## src/rtl/alu_src_pkg.sv

```systemverilog
// Operand-source encodings for the ALU operand stage, shared with the decoder.
package alu_src_pkg;

  typedef enum logic [1:0] {
    SRC_A_RS1     = 2'b00,
    SRC_A_ZERO    = 2'b01,
    SRC_A_PC      = 2'b10,
    SRC_A_ILLEGAL = 2'b11
  } src_a_e;

  typedef enum logic {
    SRC_B_RS2 = 1'b0,
    SRC_B_IMM = 1'b1
  } src_b_e;

endpackage

```

## src/rtl/fwd_resolve.sv

```systemverilog
// Resolves one source register against the forwarding sources; the youngest
// matching writer wins, and a matching writer with pending load data raises hazard.
module fwd_resolve #(
  parameter int XLEN       = 32,
  parameter int REG_ADDR_W = 5,
  parameter int FWD_STAGES = 2
) (
  input  logic [REG_ADDR_W-1:0]            i_addr,
  input  logic [XLEN-1:0]                  i_rd_val,
  input  logic [FWD_STAGES-1:0]            i_fwd_we,
  input  logic [FWD_STAGES-1:0]            i_fwd_pending,
  input  logic [FWD_STAGES*REG_ADDR_W-1:0] i_fwd_rd,
  input  logic [FWD_STAGES*XLEN-1:0]       i_fwd_data,
  output logic [XLEN-1:0]                  o_data,
  output logic                             o_hazard
);

  logic w_hit;

  always_comb begin
    w_hit    = 1'b0;
    o_data   = i_rd_val;
    o_hazard = 1'b0;
    for (int unsigned i = 0; i < FWD_STAGES; i++) begin
      if (!w_hit && i_fwd_we[i] && (i_fwd_rd[i*REG_ADDR_W +: REG_ADDR_W] == i_addr)) begin
        w_hit = 1'b1;
        if (i_fwd_pending[i]) o_hazard = 1'b1;
        else                  o_data   = i_fwd_data[i*XLEN +: XLEN];
      end
    end
    // x0 is hardwired: never forwarded, never stalls.
    if (i_addr == '0) begin
      o_data   = '0;
      o_hazard = 1'b0;
    end
  end

endmodule

```

## src/rtl/alu_operand_stage.sv

```systemverilog
// Registered ALU operand-select stage: forwarding, A/B selection, load-use
// hazard detection and a single-entry valid/ready output register.
module alu_operand_stage
  import alu_src_pkg::*;
#(
  parameter int XLEN       = 32,
  parameter int REG_ADDR_W = 5,
  parameter int FWD_STAGES = 2
) (
  input  logic                             clk,
  input  logic                             rst,
  input  logic                             flush,
  input  logic                             in_valid,
  output logic                             in_ready,
  input  logic [1:0]                       ALUSrc_A,
  input  logic                             ALUSrc_B,
  input  logic [REG_ADDR_W-1:0]            rs1,
  input  logic [REG_ADDR_W-1:0]            rs2,
  input  logic [XLEN-1:0]                  RD1,
  input  logic [XLEN-1:0]                  RD2,
  input  logic [XLEN-1:0]                  PC,
  input  logic [XLEN-1:0]                  Imm,
  input  logic [FWD_STAGES-1:0]            fwd_we,
  input  logic [FWD_STAGES-1:0]            fwd_pending,
  input  logic [FWD_STAGES*REG_ADDR_W-1:0] fwd_rd,
  input  logic [FWD_STAGES*XLEN-1:0]       fwd_data,
  output logic                             out_valid,
  input  logic                             out_ready,
  output logic [XLEN-1:0]                  A,
  output logic [XLEN-1:0]                  B,
  output logic [XLEN-1:0]                  store_data,
  output logic                             illegal_sel,
  output logic [31:0]                      stall_cnt
);

  logic [XLEN-1:0] w_rs1_val;
  logic [XLEN-1:0] w_rs2_val;
  logic            w_rs1_haz;
  logic            w_rs2_haz;
  logic            w_hazard;
  logic            w_can_load;
  logic            w_capture;
  logic [XLEN-1:0] w_a;
  logic [XLEN-1:0] w_b;
  logic            w_illegal;

  logic            r_out_valid;
  logic [XLEN-1:0] r_a;
  logic [XLEN-1:0] r_b;
  logic [XLEN-1:0] r_store_data;
  logic            r_illegal;
  logic [31:0]     r_stall_cnt;

  fwd_resolve #(
    .XLEN       (XLEN),
    .REG_ADDR_W (REG_ADDR_W),
    .FWD_STAGES (FWD_STAGES)
  ) u_fwd_rs1 (
    .i_addr        (rs1),
    .i_rd_val      (RD1),
    .i_fwd_we      (fwd_we),
    .i_fwd_pending (fwd_pending),
    .i_fwd_rd      (fwd_rd),
    .i_fwd_data    (fwd_data),
    .o_data        (w_rs1_val),
    .o_hazard      (w_rs1_haz)
  );

  fwd_resolve #(
    .XLEN       (XLEN),
    .REG_ADDR_W (REG_ADDR_W),
    .FWD_STAGES (FWD_STAGES)
  ) u_fwd_rs2 (
    .i_addr        (rs2),
    .i_rd_val      (RD2),
    .i_fwd_we      (fwd_we),
    .i_fwd_pending (fwd_pending),
    .i_fwd_rd      (fwd_rd),
    .i_fwd_data    (fwd_data),
    .o_data        (w_rs2_val),
    .o_hazard      (w_rs2_haz)
  );

  // RS2 always matters because store_data carries it regardless of ALUSrc_B.
  assign w_hazard   = in_valid && (((ALUSrc_A == SRC_A_RS1) && w_rs1_haz) || w_rs2_haz);
  assign w_can_load = !r_out_valid || out_ready;
  assign in_ready   = flush || (w_can_load && !w_hazard);
  assign w_capture  = in_valid && in_ready && !flush;

  always_comb begin
    w_a       = '0;
    w_illegal = 1'b0;
    unique case (ALUSrc_A)
      SRC_A_RS1:     w_a = w_rs1_val;
      SRC_A_ZERO:    w_a = '0;
      SRC_A_PC:      w_a = PC;
      SRC_A_ILLEGAL: w_illegal = 1'b1;
      default:       w_a = '0;
    endcase
  end

  assign w_b = (ALUSrc_B == SRC_B_IMM) ? Imm : w_rs2_val;

  always_ff @(posedge clk) begin
    if (rst) begin
      r_out_valid  <= 1'b0;
      r_a          <= '0;
      r_b          <= '0;
      r_store_data <= '0;
      r_illegal    <= 1'b0;
    end else if (flush) begin
      r_out_valid <= 1'b0;
      r_illegal   <= 1'b0;
    end else if (w_capture) begin
      r_out_valid  <= 1'b1;
      r_a          <= w_a;
      r_b          <= w_b;
      r_store_data <= w_rs2_val;
      r_illegal    <= w_illegal;
    end else if (out_ready) begin
      r_out_valid <= 1'b0;
      r_illegal   <= 1'b0;
    end
  end

  always_ff @(posedge clk) begin
    if (rst) begin
      r_stall_cnt <= '0;
    end else if (w_hazard && !flush && (r_stall_cnt != '1)) begin
      r_stall_cnt <= r_stall_cnt + 32'd1;
    end
  end

  assign out_valid   = r_out_valid;
  assign A           = r_a;
  assign B           = r_b;
  assign store_data  = r_store_data;
  assign illegal_sel = r_illegal;
  assign stall_cnt   = r_stall_cnt;

endmodule

```

## config.mk

```make
export PLATFORM = ihp-sg13g2
export DESIGN_NAME = alu_operand_stage
export DESIGN_NICKNAME = d
export VERILOG_FILES = /design/src/rtl/alu_src_pkg.sv /design/src/rtl/fwd_resolve.sv /design/src/rtl/alu_operand_stage.sv
export SDC_FILE = /design/constraint.sdc
export NUM_CORES = 1
export LEC_CHECK = 0
export ABC_AREA = 0
export BUFFER_PORTS_ARGS = -buffer_cell sg13g2_buf_2
export CORE_AREA = 20 20 211 214
export DETAILED_ROUTE_END_ITERATION = 10
export DIE_AREA = 0 0 231 234
export PLACE_DENSITY = 0.79
export SKIP_LAST_GASP = 1
export SLEW_MARGIN = 20
export SYNTH_ARGS = -nofsm -noshare
export SYNTH_HDL_FRONTEND = slang
export SYNTH_HIERARCHICAL = 1
export SYNTH_SLANG_ARGS = --single-unit
```

## constraint.sdc

```tcl
create_clock -name clk -period 2.6 [get_ports clk]
set_input_delay 0.39 -clock clk [delete_from_list [all_inputs] [get_ports clk]]
set_output_delay 0.39 -clock clk [all_outputs]
set_load 0.005 [all_outputs]
```

# --- Word-level counts from Yosys, hierarchy flattened ---
# Index checks and enable logic that the tools add are counted.
totals:
  regBits: 130
  in_bits: 224
  out_inout_bits: 131
op_classes:
  add_sub_neg: 1
  eq_ne: 7
  mux: 27
  bitwise_logic: 1
  reduce_logical: 27
op_table:
  columns: ["cell", "n"]
  rows:
  - ["$mux W32", 11]
  - ["$pmux W32 S2", 1]
  - ["$add A32 B1 Y32 const B", 1]
  - ["$ne A32 B32 Y1 const B", 1]
  - ["$eq A5 B5 Y1", 4]
  - ["$mux W1", 15]
  - ["$logic_and A1 B1 Y1", 13]
  - ["$logic_not A5 Y1", 2]
  - ["$logic_not A1 Y1", 5]
  - ["$eq A2 B2 Y1 const B", 2]
  - ["$logic_or A1 B1 Y1", 3]
  - ["$logic_not A2 Y1", 1]
  - ["$reduce_and A2 Y1", 1]
  - ["$reduce_bool A2 Y1", 1]
  - ["$reduce_or A2 Y1", 1]
  - ["$not A1 Y1", 1]

# --- Longest topological paths before layout ---
# Gate-level depths: netlist of run 1.
logic_depth:
  depth_word: 17
  depth_mapped: 13

# --- Modules after synthesis ---
# Netlist of run 1, hierarchy kept.
modules_own_cells:
  columns: ["module", "n_inst", "cells_per_inst", "area_each_um2", "seq_area_each_um2"]
  rows:
  - ["alu_operand_stage", 1, 736, 12448.6, 6368.5]
  - ["fwd_resolve (u_fwd_rs2)", 1, 179, 2000.1, 0.0]
  - ["fwd_resolve (u_fwd_rs1)", 1, 177, 1728.0, 0.0]

# --- Worst setup path before layout of run 1 ---
# Ideal clock, no wire load.
synth_timing:
  kind: "in2reg"
  from: "in fwd_rd[1]"
  to: "reg r_stall_cnt[26] (netlist: stall_cnt[26])"
  setup_ns: 0.122
  arrival_time_ns: 1.828
  setup_slack_ns: 0.650
  cell_stages: 12
  path_buffers: 3
  path_cell_list: "xnor2_1 nand4_1 nand3b_1 buf_2 mux2_1 nor2b_1 a21o_1 buf_2 nand4_1 buf_4 nor3_1 mux2_1"
synth_between:
  elab_chain_cells: 13
  word_cells_on_any_way: 25
  cone_classes: "eq/ne: 2; mux: 10; reduce/logical: 13"
synth_lines:
  columns: ["element", "line", "source"]
  rows:
  - ["start, declared", "alu_operand_stage.sv:25", "input logic [FWD_STAGES*REG_ADDR_W-1:0] fwd_rd,"]
  - ["$eq A5 B5 Y1 *", "fwd_resolve.sv:25", "if (!w_hit && i_fwd_we[i] && (i_fwd_rd[i*REG_ADDR_W +: REG_ADDR_W] == i_addr)) begin"]
  - ["$logic_and A1 B1 Y1 *", "fwd_resolve.sv:25", null]
  - ["$mux W1", "fwd_resolve.sv:25", null]
  - ["$logic_not A1 Y1", "fwd_resolve.sv:25", null]
  - ["$logic_and A1 B1 Y1 (2 in a row)", "fwd_resolve.sv:25", null]
  - ["$mux W1 *", "fwd_resolve.sv:25", null]
  - ["$mux W1 *", "fwd_resolve.sv:32", "if (i_addr == '0) begin"]
  - ["via w_rs1_haz", "alu_operand_stage.sv:38", "logic w_rs1_haz;"]
  - ["$logic_and A1 B1 Y1 *", "alu_operand_stage.sv:85", "assign w_hazard = in_valid && (((ALUSrc_A == SRC_A_RS1) && w_rs1_haz) || w_rs2_haz);"]
  - ["$logic_or A1 B1 Y1 *", "alu_operand_stage.sv:85", null]
  - ["$logic_and A1 B1 Y1 *", "alu_operand_stage.sv:85", null]
  - ["$logic_and A1 B1 Y1 * (2 in a row)", "alu_operand_stage.sv:129", "end else if (w_hazard && !flush && (r_stall_cnt != '1)) begin"]
  - ["end signal, assigned", "alu_operand_stage.sv:130", "r_stall_cnt <= r_stall_cnt + 32'd1;"]
  - ["end, declared", "alu_operand_stage.sv:52", "logic [31:0] r_stall_cnt;"]
# Mark *: on every way through the listed nets, which the timed path passes. The rest lies on a longest branch.
# A chain may end at the register's enable or synchronous reset.

# --- Final worst setup path of run 1 ---
layout_timing:
  from: "in rs1[0]"
  to: "out in_ready"
layout_between:
  elab_chain_cells: 14
  word_cells_on_any_way: 18
  cone_classes: "eq/ne: 2; mux: 5; reduce/logical: 11"
layout_lines:
  columns: ["element", "line", "source"]
  rows:
  - ["start, declared", "alu_operand_stage.sv:17", "input logic [REG_ADDR_W-1:0] rs1,"]
  - ["$eq A5 B5 Y1", "fwd_resolve.sv:25", null]
  - ["$logic_and A1 B1 Y1", "fwd_resolve.sv:25", null]
  - ["$mux W1", "fwd_resolve.sv:25", null]
  - ["$logic_not A1 Y1", "fwd_resolve.sv:25", null]
  - ["$logic_and A1 B1 Y1 (2 in a row)", "fwd_resolve.sv:25", null]
  - ["$mux W1", "fwd_resolve.sv:25", null]
  - ["$mux W1 *", "fwd_resolve.sv:32", null]
  - ["via w_rs1_haz", "alu_operand_stage.sv:38", null]
  - ["$logic_and A1 B1 Y1 *", "alu_operand_stage.sv:85", null]
  - ["$logic_or A1 B1 Y1 *", "alu_operand_stage.sv:85", null]
  - ["$logic_and A1 B1 Y1 *", "alu_operand_stage.sv:85", null]
  - ["$logic_not A1 Y1 *", "alu_operand_stage.sv:87", "assign in_ready = flush || (w_can_load && !w_hazard);"]
  - ["$logic_and A1 B1 Y1 *", "alu_operand_stage.sv:87", null]
  - ["$logic_or A1 B1 Y1 *", "alu_operand_stage.sv:87", null]
  - ["end, declared", "alu_operand_stage.sv:14", "output logic in_ready,"]
# Marked as above.

==> results.yml, run 1 <==
status:
  status: "finished with violations"
  violations: "fanout limit"
floorplan:
  rows: 50
  die_x_um: 231
  io_pins: 355
  taps: 0
  die_area_sq_um: 54050
  die_h_um: 234
  initial_utilization_pct: 44.92
  fp.coreArea_sq_um: 36020
grt:
  grt_overflow: 0
  antenna_found_initial: 0
  grt_start_max_net_pins: 17
  grt_usage_pct: 11.95
  grt_pass1_vias: 10000
  grt_pass1_wl_mm: 73.45
critical_path:
  cp_slowest_cell: "nand4_1"
  endpoint_kind: "output pin"
  start_kind: "primary input"
  crit_required_ps: 2210
  critPathTopFamily: "simple AND/OR/NAND/NOR gates"
  critical-path-max-stage-delay_ps: 210
  cp_data_arrival_time_ps: 1910
  crit_buf_inv: 4
  crit_chain: "buf_2 > xnor2_1 > nand4_1 > nand3b_1 > mux2_1 > nor2b_1 > a21o_1 > buf_1 > buf_1 > a21oi_1 > buf_2"
  critPathKind: "in -> out"
  cp_max_fo: 8
layout:
  area_growth_pct: 35.34
  diodes: 0
  multiInputGateArea_sq_um: 8270
  drive_gt1_share_pct: 26.04
  design_area_sq_um: 21900
  nets: 1887
  fillers: 1943
  ff_latch_area_sq_um: 6369
pwr:
  ir_drop_mv: 7.775
  power_density_nw_per_um2: 274.6
  leakagePower_nw: 1016
clock_network:
  numCtsBuffers: 49
  cts-htree-levels: 5
  clockBufferDepth: 3
  post_cts_resized: 0
  cts_setup_buffers: 0
  clockRootBuffer: "buf_8"
  numClockSinks: 130
  cts_tree: "done"
  cts_hold_buffers: 0
  clkTransAtPathRegs_ps: 20
  clock_latency_ps: 370
synthesis:
  avgSynthCellArea_sq_um: 14.82
  yosysUniqueCellTypes: 37
  synth_area_leaders: "dfrbpq_1, mux2_1, nand2_1, a221oi_1, a21oi_1"
  synth_area_sq_um: 16180
  synth_cells: 1092
  yosysMostFrequentCell: "nand2_1"
  seq_area_frac_synth_pct: 39.37
  synth_ff_type: "dfrbpq_1"
  synth_top_area_share_pct: 39.37
  yosysTopAreaCell: "dfrbpq_1"
  yosysWarnings: 5
  synth-seq-cells: 130
  synthTopCellsByCount: "nand2_1, dfrbpq_1, nor2_1"
drt:
  drtAntennaViolNets: 0
  wl_metal2_mm: 23.83
  vias: 9932
  first_pass_iters: 4
  drt-initial-drc-count: 800
  drcViolationCount: 0
  wl_metal3_mm: 23.18
  via_per_inst: 5.972
  wl_per_cell_um: 29.90
  wl_mm: 49.73
  top_layer_used: "Metal5"
  wl_metal4_mm: 2.636
place:
  placedInstanceArea_sq_um: 20380
  portBuffers: 354
  globalplace.congestion: 0.6355
  dp_hpwl_mm: 41.67
  place_ws_ps: 176.2
timing:
  fin_tns_setup_ps: 0
  setup_ws_ps: 303.5
  hold_violations: 0
  fanout_violations: 1
  finalSetupViolations: 0
  drv_slew: 0
  fmax_mhz: 435.4
  tightest_slew_ps: 501.0
  slew_headroom_pct: 80.02
  rsz0062_at_grt: "no"
  min_period_ps: 2296
  finalCritPeriodShare_pct: 88.33
  fin_skew_ps: 7.558
flow_run:
  maxCapViolations: 0
worst_hold_path:
  hp-class: "in -> reg"
## report_power, final
part	switching [mW]	internal [mW]	total (mW)
clock network	0.763	1.82	2.59
registers	0.0295	2.80	2.83
logic	0.305	0.288	0.594
total	1.10	4.91	6.01
## logic make-up after synthesis
family / Yosys count / synth area share (%)
AO/OA/AOI/OAI: 220 / 15.26
XOR/XNOR: 19 / 1.705
buffers and inverters: 187 / 9.478
flip-flops: 130 / 39.37
multiplexers: 85 / 9.534
other: 1 / 0.04486
AND/OR/NAND/NOR: 450 / 24.61
## registers in the layout, indices dropped and copies added, names as in the netlist
name         cells
store_data      32
A               32
illegal_sel      1
out_valid        1
B               32
stall_cnt       32
## metrics by stage
step / instances / utilization (%) / power, mW / hold WS [ps]
finish: 1663 / 60.80 / 6.014 / 225.2
global route: 1663 / 60.80 / 6.205 / 179.2
CTS: 1663 / 60.80 / 6.022 / 197.2
detailed placement: 1612 / 56.59 / 3.435 / 287.4
global placement: 1612 / 56.59 / 3.424 / 281.9
floorplan: 1221 / - / 3.141 / 280.9
## final timing paths
check                             startpoint                     endpoint  slack, ps  depth (start not counted)
setup reg to reg  stall_cnt[16]$_SDFFE_PP0P_   stall_cnt[26]$_SDFFE_PP0P_        920                          5
hold reg to reg           A[31]$_SDFFE_PP0P_           A[31]$_SDFFE_PP0P_        300                          2
hold / removal                           rst  store_data[29]$_SDFFE_PP0P_        230                          2
setup / recovery                      rs1[0]                     in_ready        300                         11
## layer usage
layer   track usage (%)  up-vias
Metal5                0        -
Metal4           0.3663       12
Metal3            19.68      399
Metal2            28.78     4600
Metal1                -     4921
## final cells by class
cell class              count  area share [%]
clock buffers              49           6.869
clock inverters             2         0.04972
inverters                  80           1.989
multi-input cells         774           37.77
flip-flops and latches    130           29.09
tie cells                 130           4.309
repair buffers            498           19.93
## cell usage in the layout (no fill, tap or decap), types with 11 or more instances in the layout
master    synthesis  layout
nand2b_1         37      37
tiehi             1     130
a21oi_1          79      79
buf_16            3      16
o21ai_1          11      11
inv_1            80      82
buf_1            67     125
nand3_1          12      12
buf_2            23     368
nor2_1           91      91
dfrbpq_1        130     130
buf_8             7      38
mux2_1           85      85
nor3_1           51      51
nand3b_1         38      38
nor2b_1          19      19
a221oi_1         65      65
xnor2_1          15      15
nand2_1         143     143
a22oi_1          63      63
Note: power is estimated with default switching activity, not from simulation.
==> run 2: changes to the inputs <==
- CORE_AREA: 20 20 211 214 -> 20 20 198 201
- DIE_AREA: 0 0 231 234 -> 0 0 218 221
- PLACE_DENSITY: 0.79 -> 0.88
- SKIP_LAST_GASP: 1 -> not set
- SLEW_MARGIN: 20 -> 10
==> run 2 against run 1 <==
Net effect:
- the run still ends with fanout limit unresolved
- final area is 0.70% lower
- combinational power fell by 1%
- register-to-register slack about the same
- non-clock buffer count decreased by 11
==> results.yml, run 2 (synthesis gave the netlist of run 1 again) <==
clock_network:
  numClockSinks: 130
  post_cts_resized: 0
  cts_hold_buffers: 0
  numCtsBuffers: 49
  clockBufferDepth: 3
  cts-htree-levels: 5
  clockRootBuffer: "buf_8"
  cts_tree: "done"
  clock_latency_ps: 370
  clkTransAtPathRegs_ps: 20
  cts_setup_buffers: 0
floorplan:
  fp.coreArea_sq_um: 31550
  taps: 0
  die_h_um: 221
  io_pins: 355
  rows: 47
  die_area_sq_um: 48180
  die_x_um: 218
  initial_utilization_pct: 51.28
drt:
  first_pass_iters: 5
  wl_mm: 48.90
  via_per_inst: 6.114
  wl_per_cell_um: 29.60
  drtAntennaViolNets: 0
  vias: 10100
  drt-initial-drc-count: 786
  drcViolationCount: 0
timing:
  rsz0062_at_grt: "no"
  finalCritPeriodShare_pct: 88.73
  hold_violations: 0
  setup_ws_ps: 292.9
  fmax_mhz: 433.5
  finalSetupViolations: 0
  tightest_slew_ps: 440.2
  drv_slew: 0
  min_period_ps: 2307
  slew_headroom_pct: 82.44
  fin_skew_ps: 18.02
  fin_tns_setup_ps: 0
  fanout_violations: 1
flow_run:
  maxCapViolations: 0
layout:
  area_growth_pct: 34.40
  final_cell_mix: "buf_2, nand2_1, dfrbpq_1, tiehi, buf_1"
  ff_latch_area_sq_um: 6369
  drive_gt1_share_pct: 25.85
  mostFrequentLayoutCell: "buf_2"
  fillers: 1525
  multiInputGateArea_sq_um: 8270
  design_area_sq_um: 21740
  diodes: 0
  nets: 1876
critical_path:
  critPathKind: "in -> out"
  cp_data_arrival_time_ps: 1920
  critPathTopFamily: "buffers and inverters"
  crit_required_ps: 2210
  cp_max_fo: 8
  crit_buf_inv: 4
  crit_chain: "buf_2 > xnor2_1 > nand4_1 > nand3b_1 > mux2_1 > nor2b_1 > a21o_1 > buf_1 > buf_1 > a21oi_1 > buf_2"
  start_kind: "primary input"
  endpoint_kind: "output pin"
  cp_slowest_cell: "nand4_1"
  critical-path-max-stage-delay_ps: 220
place:
  placedInstanceArea_sq_um: 20230
  globalplace.congestion: 0.6381
  dp_hpwl_mm: 40.63
  portBuffers: 354
  place_ws_ps: 96.16
grt:
  antenna_found_initial: 0
  grt_pass1_wl_mm: 71.98
  grt_usage_pct: 13.18
  grt_start_max_net_pins: 17
  grt_pass1_vias: 9898
  grt_overflow: 0
pwr:
  ir_drop_mv: 4.557
  power_density_nw_per_um2: 275.9
  leakagePower_nw: 758.6
  power.total_mw: 6.000
status:
  violations: "fanout limit"
  status: "finished with violations"
worst_hold_path:
  hp-class: "in -> reg"
-- run 2: cell count changes in the layout (fill, tap and decap cells not counted) --
cell,delta
buf_4,+2
buf_2,-3
buf_8,-5
buf_1,-5
-- run 2: worst paths after layout --
path | from | to | slack (ps) | cells after the start
worst min-delay path | out_ready | illegal_sel$_SDFFE_PP0P_ | 230 | 3
worst min register to register | A[1]$_SDFFE_PP0P_ | A[1]$_SDFFE_PP0P_ | 290 | 2
worst max register to register | stall_cnt[16]$_SDFFE_PP0P_ | stall_cnt[27]$_SDFFE_PP0P_ | 910 | 5
worst max-delay path | rs1[1] | in_ready | 290 | 11
-- run 2: power by group --
part	internal (mW)	switching [mW]
registers	2.80	0.0271
logic	0.282	0.305
clock network	1.82	0.759
-- run 2: tightest hold or removal path, delay by kind of cell --
kind	cells	cell delay [ps]
simple gates	1	70
buf+inv	1	60
compound gates	1	60
-- run 2: metal layers --
metal	wire (um)	global-route usage [%]	vias up	part of all wire, %
Metal5	351	0.2152	-	0.72
Metal4	4099	1.095	22	8.4
Metal3	21200	20.08	573	43
Metal2	23240	32.97	4606	48
Metal1	-	-	4899	-
-- run 2: layout make-up --
class | count | share of cell area [%]
Sequential cell | 130 | 29.29
Clock buffer | 49 | 6.918
Clock inverter | 2 | 0.05007
Inverter | 80 | 2.003
Tie cell | 130 | 4.339
Multi-Input combinational cell | 774 | 38.03
Timing Repair Buffer | 487 | 19.37
-- run 2: through the flow --
| stage | cells | hold slack, ps | utilization [%] |
|---|---|---|---|
| finish | 1652 | 234.3 | 68.91 |
| global route | 1652 | 189.1 | 68.91 |
| CTS | 1652 | 227.5 | 68.91 |
| detailed placement | 1601 | 287.1 | 64.11 |
| global placement | 1601 | 281.7 | 64.11 |
| floorplan | 1221 | 280.9 | - |
